### config.mk
export PLATFORM = asap7
export DESIGN_NAME = load_store_unit
export DESIGN_NICKNAME = d
export VERILOG_FILES = /design/src/rtl/lsu_pkg.sv /design/src/rtl/lsu_load_align.sv /design/src/rtl/load_store_unit.sv
export SDC_FILE = /design/constraint.sdc
export NUM_CORES = 1
export LEC_CHECK = 0
export BUFFER_PORTS_ARGS = -buffer_cell BUFx3_ASAP7_75t_R
export CAP_MARGIN = 20
export CORE_MARGIN = 1
export CORE_UTILIZATION = 50
export CORNER = BC
export CTS_CLUSTER_SIZE = 10
export DETAILED_ROUTE_END_ITERATION = 10
export PLACE_DENSITY = 0.75
export SETUP_SLACK_MARGIN = 15.0
export SYNTH_ARGS = -nofsm -noshare
export SYNTH_HDL_FRONTEND = slang
export SYNTH_SLANG_ARGS = --single-unit
### constraint.sdc
# times in ps, capacitances in fF
create_clock -name clk -period 620 [get_ports clk]
set_input_delay 62 -clock clk [delete_from_list [all_inputs] [get_ports clk]]
set_output_delay 62 -clock clk [all_outputs]
set_load 2 [all_outputs]
### src/rtl/lsu_pkg.sv
// Shared types and RISC-V funct3 encodings for the load/store unit.
package lsu_pkg;
    typedef enum logic [1:0] {IDLE, ACCESS, RMW_WRITE, RESP} lsu_state_t;

    localparam logic [2:0] F3_LB  = 3'd0;
    localparam logic [2:0] F3_LH  = 3'd1;
    localparam logic [2:0] F3_LW  = 3'd2;
    localparam logic [2:0] F3_LD  = 3'd3;
    localparam logic [2:0] F3_LBU = 3'd4;
    localparam logic [2:0] F3_LHU = 3'd5;
    localparam logic [2:0] F3_LWU = 3'd6;
    localparam logic [2:0] F3_SB  = 3'd0;
    localparam logic [2:0] F3_SH  = 3'd1;
    localparam logic [2:0] F3_SW  = 3'd2;
    localparam logic [2:0] F3_SD  = 3'd3;

    typedef struct packed {
        logic        is_load;
        logic [2:0]  funct3;
        logic [2:0]  offset;
        logic [63:0] store_data;
    } lsu_req_t;

    // Byte-lane mask for an access of 1/2/4/8 bytes, LSB-aligned.
    function automatic logic [63:0] size_mask(input logic [1:0] sz);
        case (sz)
            2'd0:    return 64'h0000_0000_0000_00FF;
            2'd1:    return 64'h0000_0000_0000_FFFF;
            2'd2:    return 64'h0000_0000_FFFF_FFFF;
            default: return '1;
        endcase
    endfunction
endpackage

### src/rtl/lsu_load_align.sv
// Picks the addressed lane out of a memory word and sign/zero-extends it.
module lsu_load_align
    import lsu_pkg::*;
(
    input  logic [63:0] word,
    input  logic [2:0]  offset,
    input  logic [2:0]  funct3,
    output logic [63:0] data
);
    logic [63:0] sh;
    assign sh = word >> {offset, 3'b000};

    always_comb begin
        data = sh;
        case (funct3)
            F3_LB:   data = {{56{sh[7]}},  sh[7:0]};
            F3_LH:   data = {{48{sh[15]}}, sh[15:0]};
            F3_LW:   data = {{32{sh[31]}}, sh[31:0]};
            F3_LBU:  data = {56'd0, sh[7:0]};
            F3_LHU:  data = {48'd0, sh[15:0]};
            F3_LWU:  data = {32'd0, sh[31:0]};
            default: data = sh;
        endcase
    end
endmodule

### src/rtl/load_store_unit.sv
// Single-outstanding load/store unit over a word-indexed 64-bit data memory;
// sub-word stores are done as read-modify-write.
module load_store_unit
    import lsu_pkg::*;
#(
    parameter int MEM_DEPTH = 256
) (
    input  logic        clk,
    input  logic        reset,
    input  logic        req_valid,
    output logic        req_ready,
    input  logic        is_load,
    input  logic        is_store,
    input  logic [2:0]  funct3,
    input  logic [63:0] addr,
    input  logic [63:0] store_data,
    output logic        resp_valid,
    output logic [63:0] load_data,
    output logic        fault,
    output logic        mem_read,
    output logic        mem_write,
    output logic [63:0] mem_address,
    output logic [63:0] mem_write_data,
    input  logic [63:0] mem_read_data
);
    lsu_state_t  state;
    lsu_req_t    req;
    logic        mem_write_r;
    logic        req_bad;
    logic [63:0] load_word, lane_mask, merged;

    assign req_ready  = (state == IDLE);
    assign resp_valid = (state == RESP);
    // Reset wins over a pending write in the same cycle so an abandoned store never lands.
    assign mem_write  = mem_write_r & ~reset;

    lsu_load_align u_align (
        .word   (mem_read_data),
        .offset (req.offset),
        .funct3 (req.funct3),
        .data   (load_word)
    );

    assign lane_mask = size_mask(req.funct3[1:0]) << {req.offset, 3'b000};
    assign merged    = (mem_read_data & ~lane_mask) |
                       ((req.store_data << {req.offset, 3'b000}) & lane_mask);

    always_comb begin
        req_bad = 1'b0;
        if (is_load == is_store)            req_bad = 1'b1;
        if (is_load && funct3 == 3'd7)      req_bad = 1'b1;
        if (is_store && funct3[2])          req_bad = 1'b1;
        case (funct3[1:0])
            2'd1:    if (addr[0])          req_bad = 1'b1;
            2'd2:    if (addr[1:0] != 2'd0) req_bad = 1'b1;
            2'd3:    if (addr[2:0] != 3'd0) req_bad = 1'b1;
            default: ;
        endcase
        if ({3'b000, addr[63:3]} >= 64'(MEM_DEPTH)) req_bad = 1'b1;
    end

    always_ff @(posedge clk) begin
        if (reset) begin
            state          <= IDLE;
            req            <= '0;
            fault          <= 1'b0;
            load_data      <= '0;
            mem_read       <= 1'b0;
            mem_write_r    <= 1'b0;
            mem_address    <= '0;
            mem_write_data <= '0;
        end else begin
            case (state)
                IDLE: if (req_valid) begin
                    req.is_load    <= is_load;
                    req.funct3     <= funct3;
                    req.offset     <= addr[2:0];
                    req.store_data <= store_data;
                    mem_address    <= {3'b000, addr[63:3]};
                    if (req_bad) begin
                        fault     <= 1'b1;
                        load_data <= '0;
                        state     <= RESP;
                    end else begin
                        state <= ACCESS;
                        if (is_load || funct3 != F3_SD) begin
                            mem_read <= 1'b1;
                        end else begin
                            mem_write_r    <= 1'b1;
                            mem_write_data <= store_data;
                        end
                    end
                end
                ACCESS: begin
                    mem_read    <= 1'b0;
                    mem_write_r <= 1'b0;
                    if (req.is_load) begin
                        load_data <= load_word;
                        fault     <= 1'b0;
                        state     <= RESP;
                    end else if (req.funct3 == F3_SD) begin
                        load_data <= '0;
                        fault     <= 1'b0;
                        state     <= RESP;
                    end else begin
                        mem_write_data <= merged;
                        mem_write_r    <= 1'b1;
                        state          <= RMW_WRITE;
                    end
                end
                RMW_WRITE: begin
                    mem_write_r <= 1'b0;
                    load_data   <= '0;
                    fault       <= 1'b0;
                    state       <= RESP;
                end
                default: state <= IDLE;
            endcase
        end
    end
endmodule
==> results of run 1 <==
-- registers in the layout, summed over array words and instances (netlist names) --
register,flops
mem_address,61
req,71
mem_write_data,64
state,2
mem_read,1
mem_write_r,1
fault,1
load_data,64
-- placed cells by master, fill, tap and decap left out, types with 58 or more instances in the layout --
cell      Yosys  final
AO32x1       58     58
OR2x2       129    129
INVx1       276    274
NAND2x1     116    115
BUFx3         6    408
OA211x2     258    258
DFFHQNx1    265    263
OA21x2       75     75
AND2x2       80     80
AO21x1      136    136
-- cell families (layout without fill, tap and decap cells) --
| logic type | Yosys count | after routing | share of synthesized area |
|---|---|---|---|
| and+or+nand+nor | 533 | 533 | 0.202 |
| AOI/OAI and AO/OA | 738 | 738 | 0.364 |
| buffers and inverters | 474 | 734 | 0.113 |
| xor gates and xnor gates | 1 | 1 | 0.000665 |
| other | 1 | 3 | 0.000181 |
| DFF | 265 | 265 | 0.320 |
-- final cells by class --
cell class | count | area [um^2]
clock buffer | 44 | 10.6
clock inverter | 1 | 0.379
fill | 2511 | 201
inverter | 277 | 12.2
multi-input combinational | 1272 | 137
sequential | 265 | 77.3
tap | 162 | 4.72
tie | 3 | 0.131
timing repair buffer | 412 | 36.4
-- worst max-delay path, cell delays in order (launching register included) --
cell,delay [ps]
DFFHQNx1,78
NAND2x1,26
INVx2,19
NAND2x2,44
OA21x2,32
OR5x2,44
BUFx3,27
AO221x1,56
OA211x2,27
-- power groups by stage --
stage | clock [mW] | sequential [mW] | combinational, mW
floorplan | 0 | 0.807 | 0.733
global placement | 0 | 0.828 | 0.900
detailed placement | 0 | 0.828 | 0.905
CTS | 0.758 | 0.812 | 0.908
global route | 0.782 | 0.814 | 0.952
finish | 0.756 | 0.812 | 0.929
-- per-layer routing --
metal / GRT usage / wire length (um)
M4: 0.0917 / 1560
M5: 0.0468 / 421
M7: 0 / 0
M2: 0.347 / 2470
M3: 0.290 / 3470
M6: 0 / 12
-- worst min-delay path by stage --
stage,cells past startpoint,to,from
after floorplan,1,load_data[1]$_SDFFE_PP0P_,load_data[1]$_SDFFE_PP0P_
after global placement,1,load_data[1]$_SDFFE_PP0P_,load_data[1]$_SDFFE_PP0P_
after detailed placement,1,load_data[20]$_SDFFE_PP0P_,load_data[20]$_SDFFE_PP0P_
after CTS,2,mem_address[20]$_SDFFE_PP0P_,addr[23]
after global routing,2,mem_address[0]$_SDFFE_PP0P_,addr[3]
final,2,mem_address[20]$_SDFFE_PP0P_,addr[23]
==> impl_results.md, run 1 <==
* TritonCTS clock tree: built
* Core ar. at 479 um^2
* Seq cells post-synth at 265
* Setup TNS at 0 ps
* Crit. Startpoint: state[1]$_SDFFE_PP0P_
* Critical R2R Capture: mem_write_data[23]$_SDFFE_PP0P_
* Insertion delay to the later sink of the worst-skew pair at 77 ps
* Detailed Place HPWL at 5930 um
* Initial Util at 0.503
* Clk buf depth at 3
* Clock Power Share at 0.303
* CP endpoint kind: flop
* Logic gate share of total power at 0.372
* Post_cts resized at 0
* First-pass GRT wire length at 11300 um
* Die ar. at 574 um^2
* Status: complete, no violations
* Share of layout cells above drive strength 1 at 0.454
* # clock sinks at 265
* CP Max Fanout at 74
* Slew of the pin with the lowest slew margin at 308 ps
* Max Slew Vio Count at 0
* Antenna-violating nets left at 0
* Hold Slack at 4.59 ps
* Dominant cells by area after synthesis: DFFHQNx1, OA211x2, BUFx2
* Final WS setup at 154 ps
* Setup crit start kind: flop
* Final setup fails at 0
* Grt ovf at 0
* CTS root buf: BUFx8
* Hold-fix buffers at CTS at 1
* Clk_skew at 8.31 ps
* R2R Path Start: state[1]$_SDFFE_PP0P_
* Crit share post-route at 0.751
* Final GP Congestion at 0.655
* Dpl ws at 184 ps
* Hold crit path type: in -> reg
* Async S/R FF share, synth at 0
* Slew margin rel. at 0.0378
* Pwr dens at 8970 mW/mm^2
* Detailed Routing Iterations Pass 1 at 5
* H-tree Lvls at 1
* Switch share at 0.320
* Port buffer count at 393
* Die width at 24.0 um
* Layout area overhead at 15.4%
* Placed cells at 2389
* Largest net degree at the start of global routing at 85
* Num CTS Buffers at 30
* Vias per Instance at 8.91
* Max-cap violation count at 0
* Final Power at 2.50 mW
* Reg2Reg Setup Slack at 154 ps
* Io pins at 397
* RSZ-0062 raised after global routing: no
* Internal Power at 1.70 mW
* Critical path required time at 687 ps
* Syn avg cell area at 0.120 um^2
* Setup Buffers After CTS at 0
* Per-cell routed wire length at 3.26 um
* Final core utilization at 0.581
* Cell area after synthesis at 241 um^2
* Final min period at 466 ps
* Critical path endpoint: mem_write_data[23]$_SDFFE_PP0P_
* Clk pin slew, worst setup/hold paths at 10 ps
* P_sw at 800 uW
* Final hold vios at 0
* Vias in the first global route at 18700
* Final instance area at 278 um^2
* Worst reg2reg path depth at 8
* Placed cell area at 267 um^2
* Fmax at 2150 MHz
* Cell Rows at 81
* DRC at 0
* Distinct cells, synth at 39
* Most frequent cells after synthesis: INVx1, DFFHQNx1, OA211x2
* Top-count cell post-synth: INVx1
* Synth Warn # at 1
* CP Class: reg -> reg
* Yosys top cell by area: DFFHQNx1
* Leak at 189 nW
* Initial DRC count at 810
* Final net count at 2461
* Die height at 24.0 um
* GRT Resource Usage Total at 0.157
* Via Count at 21700
* N_diodes at 0
* Reg power frac at 0.325
* Max VDD drop at 5.40 mV
* Sequential element share of the synthesized area at 0.320
* Top_reg_cell synth: DFFHQNx1
* Final Non-Filler Cells at 2436
* Mapped Cells at 2012
* WP data arrival at 533 ps
* Top cell type's share of synthesized area at 0.320
* Routed wire length at 7940 um
Note: power is estimated with default switching activity, not from simulation.
==> run 2, diff against run 1 <==
Clock period 620 ps to 460 ps, I/O delays scaled along.
==> impl_results.md, run 2 (synthesized netlist as in run 1, its figures left out) <==
* Routed wire length at 8310 um (+4.6%)
* Max Slew Vio Count at 0 (unchanged)
* Final Power at 3.41 mW (+36%)
* Max VDD drop at 6.84 mV (+27%)
* Filler cell count at 2376 (-5.4%)
* Hold crit path type: in -> reg
* WP data arrival at 452 ps (-81 ps)
* Slowest CP cell: DFFHQNx1
* Hold Slack at 2.32 ps (-2.27 ps)
* Antenna-violating nets left at 0 (unchanged)
* Pwr dens at 11600 mW/mm^2 (+30%)
* Detailed Place HPWL at 5930 um (about the same)
* Crit share post-route at 0.849 (+0.0974)
* Fmax at 2560 MHz (+19%)
* Clk_skew at 8.73 ps (+0.416 ps)
* Die ar. at 574 um^2 (unchanged)
* Dpl ws at 107 ps (-76.5 ps)
* Final GP Congestion at 0.658 (+0.57%)
* H-tree Lvls at 1 (unchanged)
* Top reg by flops: req
* Layout area overhead at 21.5%
* Final net count at 2664 (+8.2%)
* Clk buf depth at 3 (unchanged)
* Port buffer count at 393 (unchanged)
* Detailed Routing Iterations Pass 1 at 4 (-1)
* Largest register FFs at 71 (unchanged)
* CP Class: reg -> reg
* Worst Hold Path Cells at 3 (+1)
* CTS root buf: BUFx8
* Max-cap violation count at 0 (unchanged)
* Final Non-Filler Cells at 2636 (+8.2%)
* Largest net degree at the start of global routing at 141 (+66%)
* Clk pin slew, worst setup/hold paths at 9 ps (about the same)
* Die width at 24.0 um (unchanged)
* Reg2Reg Setup Slack at 70 ps (-85 ps)
* GRT Resource Usage Total at 0.165 (+0.00808)
* Slew of the pin with the lowest slew margin at 278 ps (-29.8 ps)
* Num CTS Buffers at 30 (unchanged)
* Core ar. at 479 um^2 (unchanged)
* Via Count at 23100 (+6.5%)
* Final core utilization at 0.611 (+0.0305)
* Most used cell, CP: BUFx3
* Most common cell after layout, fill and taps aside: BUFx3
* HP Start: store_data[13]
* Initial Util at 0.503 (unchanged)
* R2R Path Start: state[0]$_SDFFE_PP0P_
* Share of layout cells above drive strength 1 at 0.498 (+0.0442)
* Biggest regs: req (71), load_data (64), mem_write_data (64)
* Setup crit start kind: flop
* First-pass GRT wire length at 11900 um (+5.5%)
* CP Max Fanout at 74 (unchanged)
* CP top delay family: buffers and inverters
* Per-cell routed wire length at 3.15 um (-3.3%)
* Final setup fails at 0 (unchanged)
* Final min period at 390 ps (-75.4 ps)
* Cells along the critical path: INVx1 -> NAND2x1 -> BUFx3 -> OR2x2 -> BUFx3 -> AO221x1 -> OA211x2
* Critical path required time at 521 ps (-166 ps)
* CP endpoint kind: flop
* Io pins at 397 (unchanged)
* Grt ovf at 0 (unchanged)
* Final WS setup at 69.7 ps (-84.6 ps)
* # clock sinks at 265 (unchanged)
* DRC at 0 (unchanged)
* Setup Buffers After CTS at 0 (unchanged)
* CP Depth at 7 (-1)
* Placed cells at 2394 (+0.21%)
* Setup TNS at 0 ps (unchanged)
* Slew margin rel. at 0.131 (+0.0931)
* RSZ-0062 raised after global routing: no
* Vias per Instance at 8.76 (-1.6%)
* N_diodes at 0 (unchanged)
* Die height at 24.0 um (unchanged)
* Status: complete, no violations
* CP peak stage delay at 52 ps (-26 ps)
* Cell Rows at 81 (unchanged)
* Leak at 197 nW (+4.6%)
* Initial DRC count at 909 (+12%)
* Worst reg2reg path depth at 7 (-1)
* Worst path bufs/invs at 3 (+1)
* Crit. Startpoint: state[0]$_SDFFE_PP0P_
* Placed cell area at 268 um^2 (+0.25%)
* Insertion delay to the later sink of the worst-skew pair at 78 ps (about the same)
* Vias in the first global route at 19900 (+6.2%)
* TritonCTS clock tree: built
* Final instance area at 293 um^2 (+5.3%)
* Most frequent cells in the layout: BUFx3, INVx1, DFFHQNx1, OA211x2, BUFx2
* Final hold vios at 0 (unchanged)
run 2: final timing paths:
check	to
hold / removal	req[13]$_SDFFE_PP0P_
setup / recovery	mem_write_data[39]$_SDFFE_PP0P_
hold reg to reg	load_data[23]$_SDFFE_PP0P_
setup reg to reg	mem_write_data[39]$_SDFFE_PP0P_
run 2: timing repair:
| action | CTS | global route |
|---|---|---|
| hold endpoints to repair | 148 | 2 |
| endpoints found under the setup margin | 0 | 0 |
| hold buffers | 198 | 2 |
| resized for setup | 0 | 0 |
run 2: tightest hold or removal path, stage by stage:
cell and delay, ps:
BUFx2 11, BUFx3 12, OA211x2 21
run 2: report_power, final:
part / leakage (nW) / internal, mW / switching (mW) / total (mW)
sequential: 43.3 / 1.02 / 0.0626 / 1.09
combinational: 144 / 0.649 / 0.659 / 1.31
clock: 10.4 / 0.633 / 0.380 / 1.01
total: 197 / 2.30 / 1.10 / 3.41
run 2: area by class of cell:
| type | count | area, um^2 | share of cell area |
|---|---|---|---|
| Sequential cell | 265 | 77.3 | 0.264 |
| Tie cell | 3 | 0.131 | 0.000448 |
| Clock buffer | 41 | 10.4 | 0.0353 |
| Timing Repair Buffer | 615 | 51.2 | 0.175 |
| Tap cell | 162 | 4.72 | 0.0161 |
| Multi-Input combinational cell | 1272 | 137 | 0.467 |
| Inverter | 277 | 12.2 | 0.0415 |
| Clock inverter | 1 | 0.379 | 0.00129 |
run 2: per-layer routing:
metal  wire, um  global-route usage  vias up
M1            -                   -     8053
M2         2650               0.371    12100
M3         3740               0.314     2546
M4         1520              0.0788      370
M5          383              0.0464        8
M6            7            0.000424        2
M7            8             0.00154        -
==> run 3, diff against run 2 <==
Settings changed: ABC_AREA set to 1, PLACE_DENSITY 0.75 to 0.77.
Clock period 460 ps to 330 ps, I/O delays scaled along.
==> impl_results.md, run 3 <==
* Status: complete, no violations
* CP Class: reg -> reg
* Setup TNS at 0 ps (unchanged)
* Mapped Cells at 2419 (+20%)
* Layout area overhead at 21.2%
* Share of layout cells above drive strength 1 at 0.353 (-0.145)
* Initial DRC count at 532 (-41%)
* P_sw at 2.34 mW (+110%)
* Detailed Place HPWL at 6800 um (+15%)
* Switch share at 0.409 (+0.0859)
* Max VDD drop at 6.74 mV (-1.5%)
* CP endpoint kind: flop
* Worst path bufs/invs at 3 (unchanged)
* Cell area after synthesis at 278 um^2 (+15%)
* Final Non-Filler Cells at 3129 (+19%)
* Port buffer count at 393 (unchanged)
* Insertion delay to the later sink of the worst-skew pair at 79 ps (+2 ps)
* Dominant cells by area after synthesis: DFFHQNx1, OAI21x1, AOI21x1
* Detailed Routing Iterations Pass 1 at 6 (+2)
* Max Slew Vio Count at 0 (unchanged)
* Simple-Gate Fraction of Synth Area at 0.282 (+0.0805)
* Synth Warn # at 1 (unchanged)
* Dpl ws at 45.6 ps (-61.6 ps)
* Most frequent cells after synthesis: INVx1, DFFHQNx1, NAND2x1
* Top cell type's share of synthesized area at 0.278 (-0.0424)
* Async S/R FF share, synth at 0 (unchanged)
* Grt ovf at 0 (unchanged)
* GRT Resource Usage Total at 0.161 (-0.00399)
* Final min period at 307 ps (-82.9 ps)
* CP peak stage delay at 52 ps (about the same)
* Largest family of logic cells by synthesized area: compound AO/OA/AOI/OAI gates
* Slew margin rel. at 0.238 (+0.107)
* RSZ-0062 raised after global routing: no
* Slew of the pin with the lowest slew margin at 244 ps (-34.3 ps)
* Top-count cell post-synth: INVx1
* Logic gate share of total power at 0.472 (+0.088)
* Io pins at 397 (unchanged)
* Die width at 25.6 um (+6.8%)
* First-pass GRT wire length at 13100 um (+9.5%)
* WP data arrival at 378 ps (-74 ps)
* Top_reg_cell synth: DFFHQNx1
* Clk_skew at 10.9 ps (+2.20 ps)
* XOR/XNOR Fraction of Synth Area at 0.000577 (-0.0000881)
* CTS root buf: BUFx8
* Leak at 219 nW (+11%)
* Num CTS Buffers at 30 (unchanged)
* Distinct cells, synth at 36 (-7.7%)
* Hold Slack at 1.64 ps (-0.681 ps)
* Reg power frac at 0.276 (-0.043)
* Most common cell after layout, fill and taps aside: BUFx3
* Adder-Cell Fraction of Synth Area at 0 (unchanged)
* N_diodes at 0 (unchanged)
* Clk pin slew, worst setup/hold paths at 13 ps (+4 ps)
* Syn avg cell area at 0.115 um^2 (-4.1%)
* Hold crit path type: in -> reg
* Final net count at 3145 (+18%)
* Final GP Congestion at 0.677 (+2.8%)
* Critical path required time at 400 ps (-121 ps)
* Die height at 25.6 um (+6.8%)
* Setup crit start kind: flop
* Compound-Gate Fraction of Synth Area at 0.327 (-0.0370)
* Sequential element share of the synthesized area at 0.278 (-0.0424)
* Largest net degree at the start of global routing at 102 (-28%)
* Largest register FFs at 71 (unchanged)
* Final WS setup at 22.6 ps (-47.1 ps)
* Die ar. at 655 um^2 (+14%)
* Antenna-violating nets left at 0 (unchanged)
* Top reg by flops: req
* Cell Rows at 87 (+7.4%)
* Placed cells at 2840 (+19%)
* H-tree Lvls at 1 (unchanged)
* CP Max Fanout at 72 (-2.7%)
* Most used cell, CP: NOR2x1
* Max-cap violation count at 0 (unchanged)
* Cells along the critical path: INVx2 -> BUFx6f -> NOR2x1 -> NOR2x1 -> NOR2x1 -> AO21x1 -> OAI21x1 -> AOI21x1 -> BUFx2 -> NAND3x1 -> AOI21x1
* Via Count at 25000 (+8.3%)
* Final hold vios at 0 (unchanged)
* Internal Power at 3.37 mW (+46%)
* Routed wire length at 9030 um (+8.7%)
* Final setup fails at 0 (unchanged)
* Per-cell routed wire length at 2.89 um (-8.5%)
* Seq cells post-synth at 265 (unchanged)
* # clock sinks at 265 (unchanged)
* Fmax at 3250 MHz (+27%)
* DRC at 0 (unchanged)
* Yosys top cell by area: DFFHQNx1
* Vias per Instance at 7.99 (-8.8%)
* Slowest CP cell: DFFHQNx3
* Clk buf depth at 3 (unchanged)
* Pwr dens at 16900 mW/mm^2 (+46%)
* TritonCTS clock tree: built
* CP top delay family: simple AND/OR/NAND/NOR gates
* Most frequent cells in the layout: BUFx3, INVx1, DFFHQNx1, NAND2x1, BUFx2
* Biggest regs: req (71), load_data (64), mem_write_data (64)
* Initial Util at 0.503 (about the same)
* Clock Power Share at 0.252 (-0.045)
* Vias in the first global route at 22800 (+15%)
* Crit share post-route at 0.932 (+0.0830)
* Core ar. at 553 um^2 (+15%)
-- run 3: metrics by stage --
step	power, mW	instance area (um^2)	utilization
finish	5.71	337	0.610
global route	5.83	337	0.610
CTS	5.64	336	0.608
detailed placement	4.15	308	0.557
global placement	4.13	308	0.557
floorplan	3.68	278	-
-- run 3: tightest hold or removal path, cell delays in order --
cell and delay, ps:
BUFx2 10, BUFx3 12, OR4x1 11, OA211x2 16
-- run 3: what timing repair did --
item | 4_1_cts | 5_1_grt
endpoints found under the hold margin | 207 | 4
hold buffers | 239 | 4
setup endpoints to repair | 0 | 6
resized for setup | 0 | 1
setup buffers | 0 | 4
-- run 3: metal layers --
metal,share of wire,routed length (um),track usage,vias up
M7,0,0,0,-
M6,0.00033,3,0,0
M5,0.055,497,0.0513,2
M4,0.15,1330,0.0587,395
M3,0.49,4390,0.334,2313
M2,0.31,2810,0.340,13200
M1,-,-,-,9095
-- run 3: cell type report --
cell class	count	area [um^2]
flip-flops and latches	265	77.3
fillers	2758	216
multi-input cells	1614	170
repair buffers	698	58.9
well taps	174	5.07
inverters	333	14.8
clock inverters	1	0.554
tie cells	3	0.131
clock buffers	41	10.4
-- run 3: logic make-up (layout without fill, tap and decap cells) --
| logic type | count (synthesis) | after routing |
|---|---|---|
| compound gates | 804 | 804 |
| xor+xnor | 1 | 1 |
| buf+inv | 539 | 1073 |
| flops | 265 | 265 |
| other cells | 1 | 3 |
| simple gates | 809 | 809 |
-- run 3: worst paths after layout --
check                             from                              end  slack [ps]  depth (start not counted)
setup reg to reg  req[64]$_SDFFE_PP0P_  mem_write_data[45]$_SDFFE_PP0P_          23                         11
hold / removal          store_data[22]             req[22]$_SDFFE_PP0P_           2                          4
hold reg to reg     fault$_SDFFE_PP0P_               fault$_SDFFE_PP0P_          37                          1
setup / recovery  req[64]$_SDFFE_PP0P_  mem_write_data[45]$_SDFFE_PP0P_          23                         11
-- run 3: power groups by stage --
stage	Combinational (mW)	Clock, mW	Sequential, mW
2_1_floorplan	2.09	0	1.58
3_3_place_gp	2.52	0	1.61
3_5_place_dp	2.54	0	1.61
4_1_cts	2.63	1.44	1.57
5_1_grt	2.76	1.49	1.58
6_report	2.69	1.44	1.57
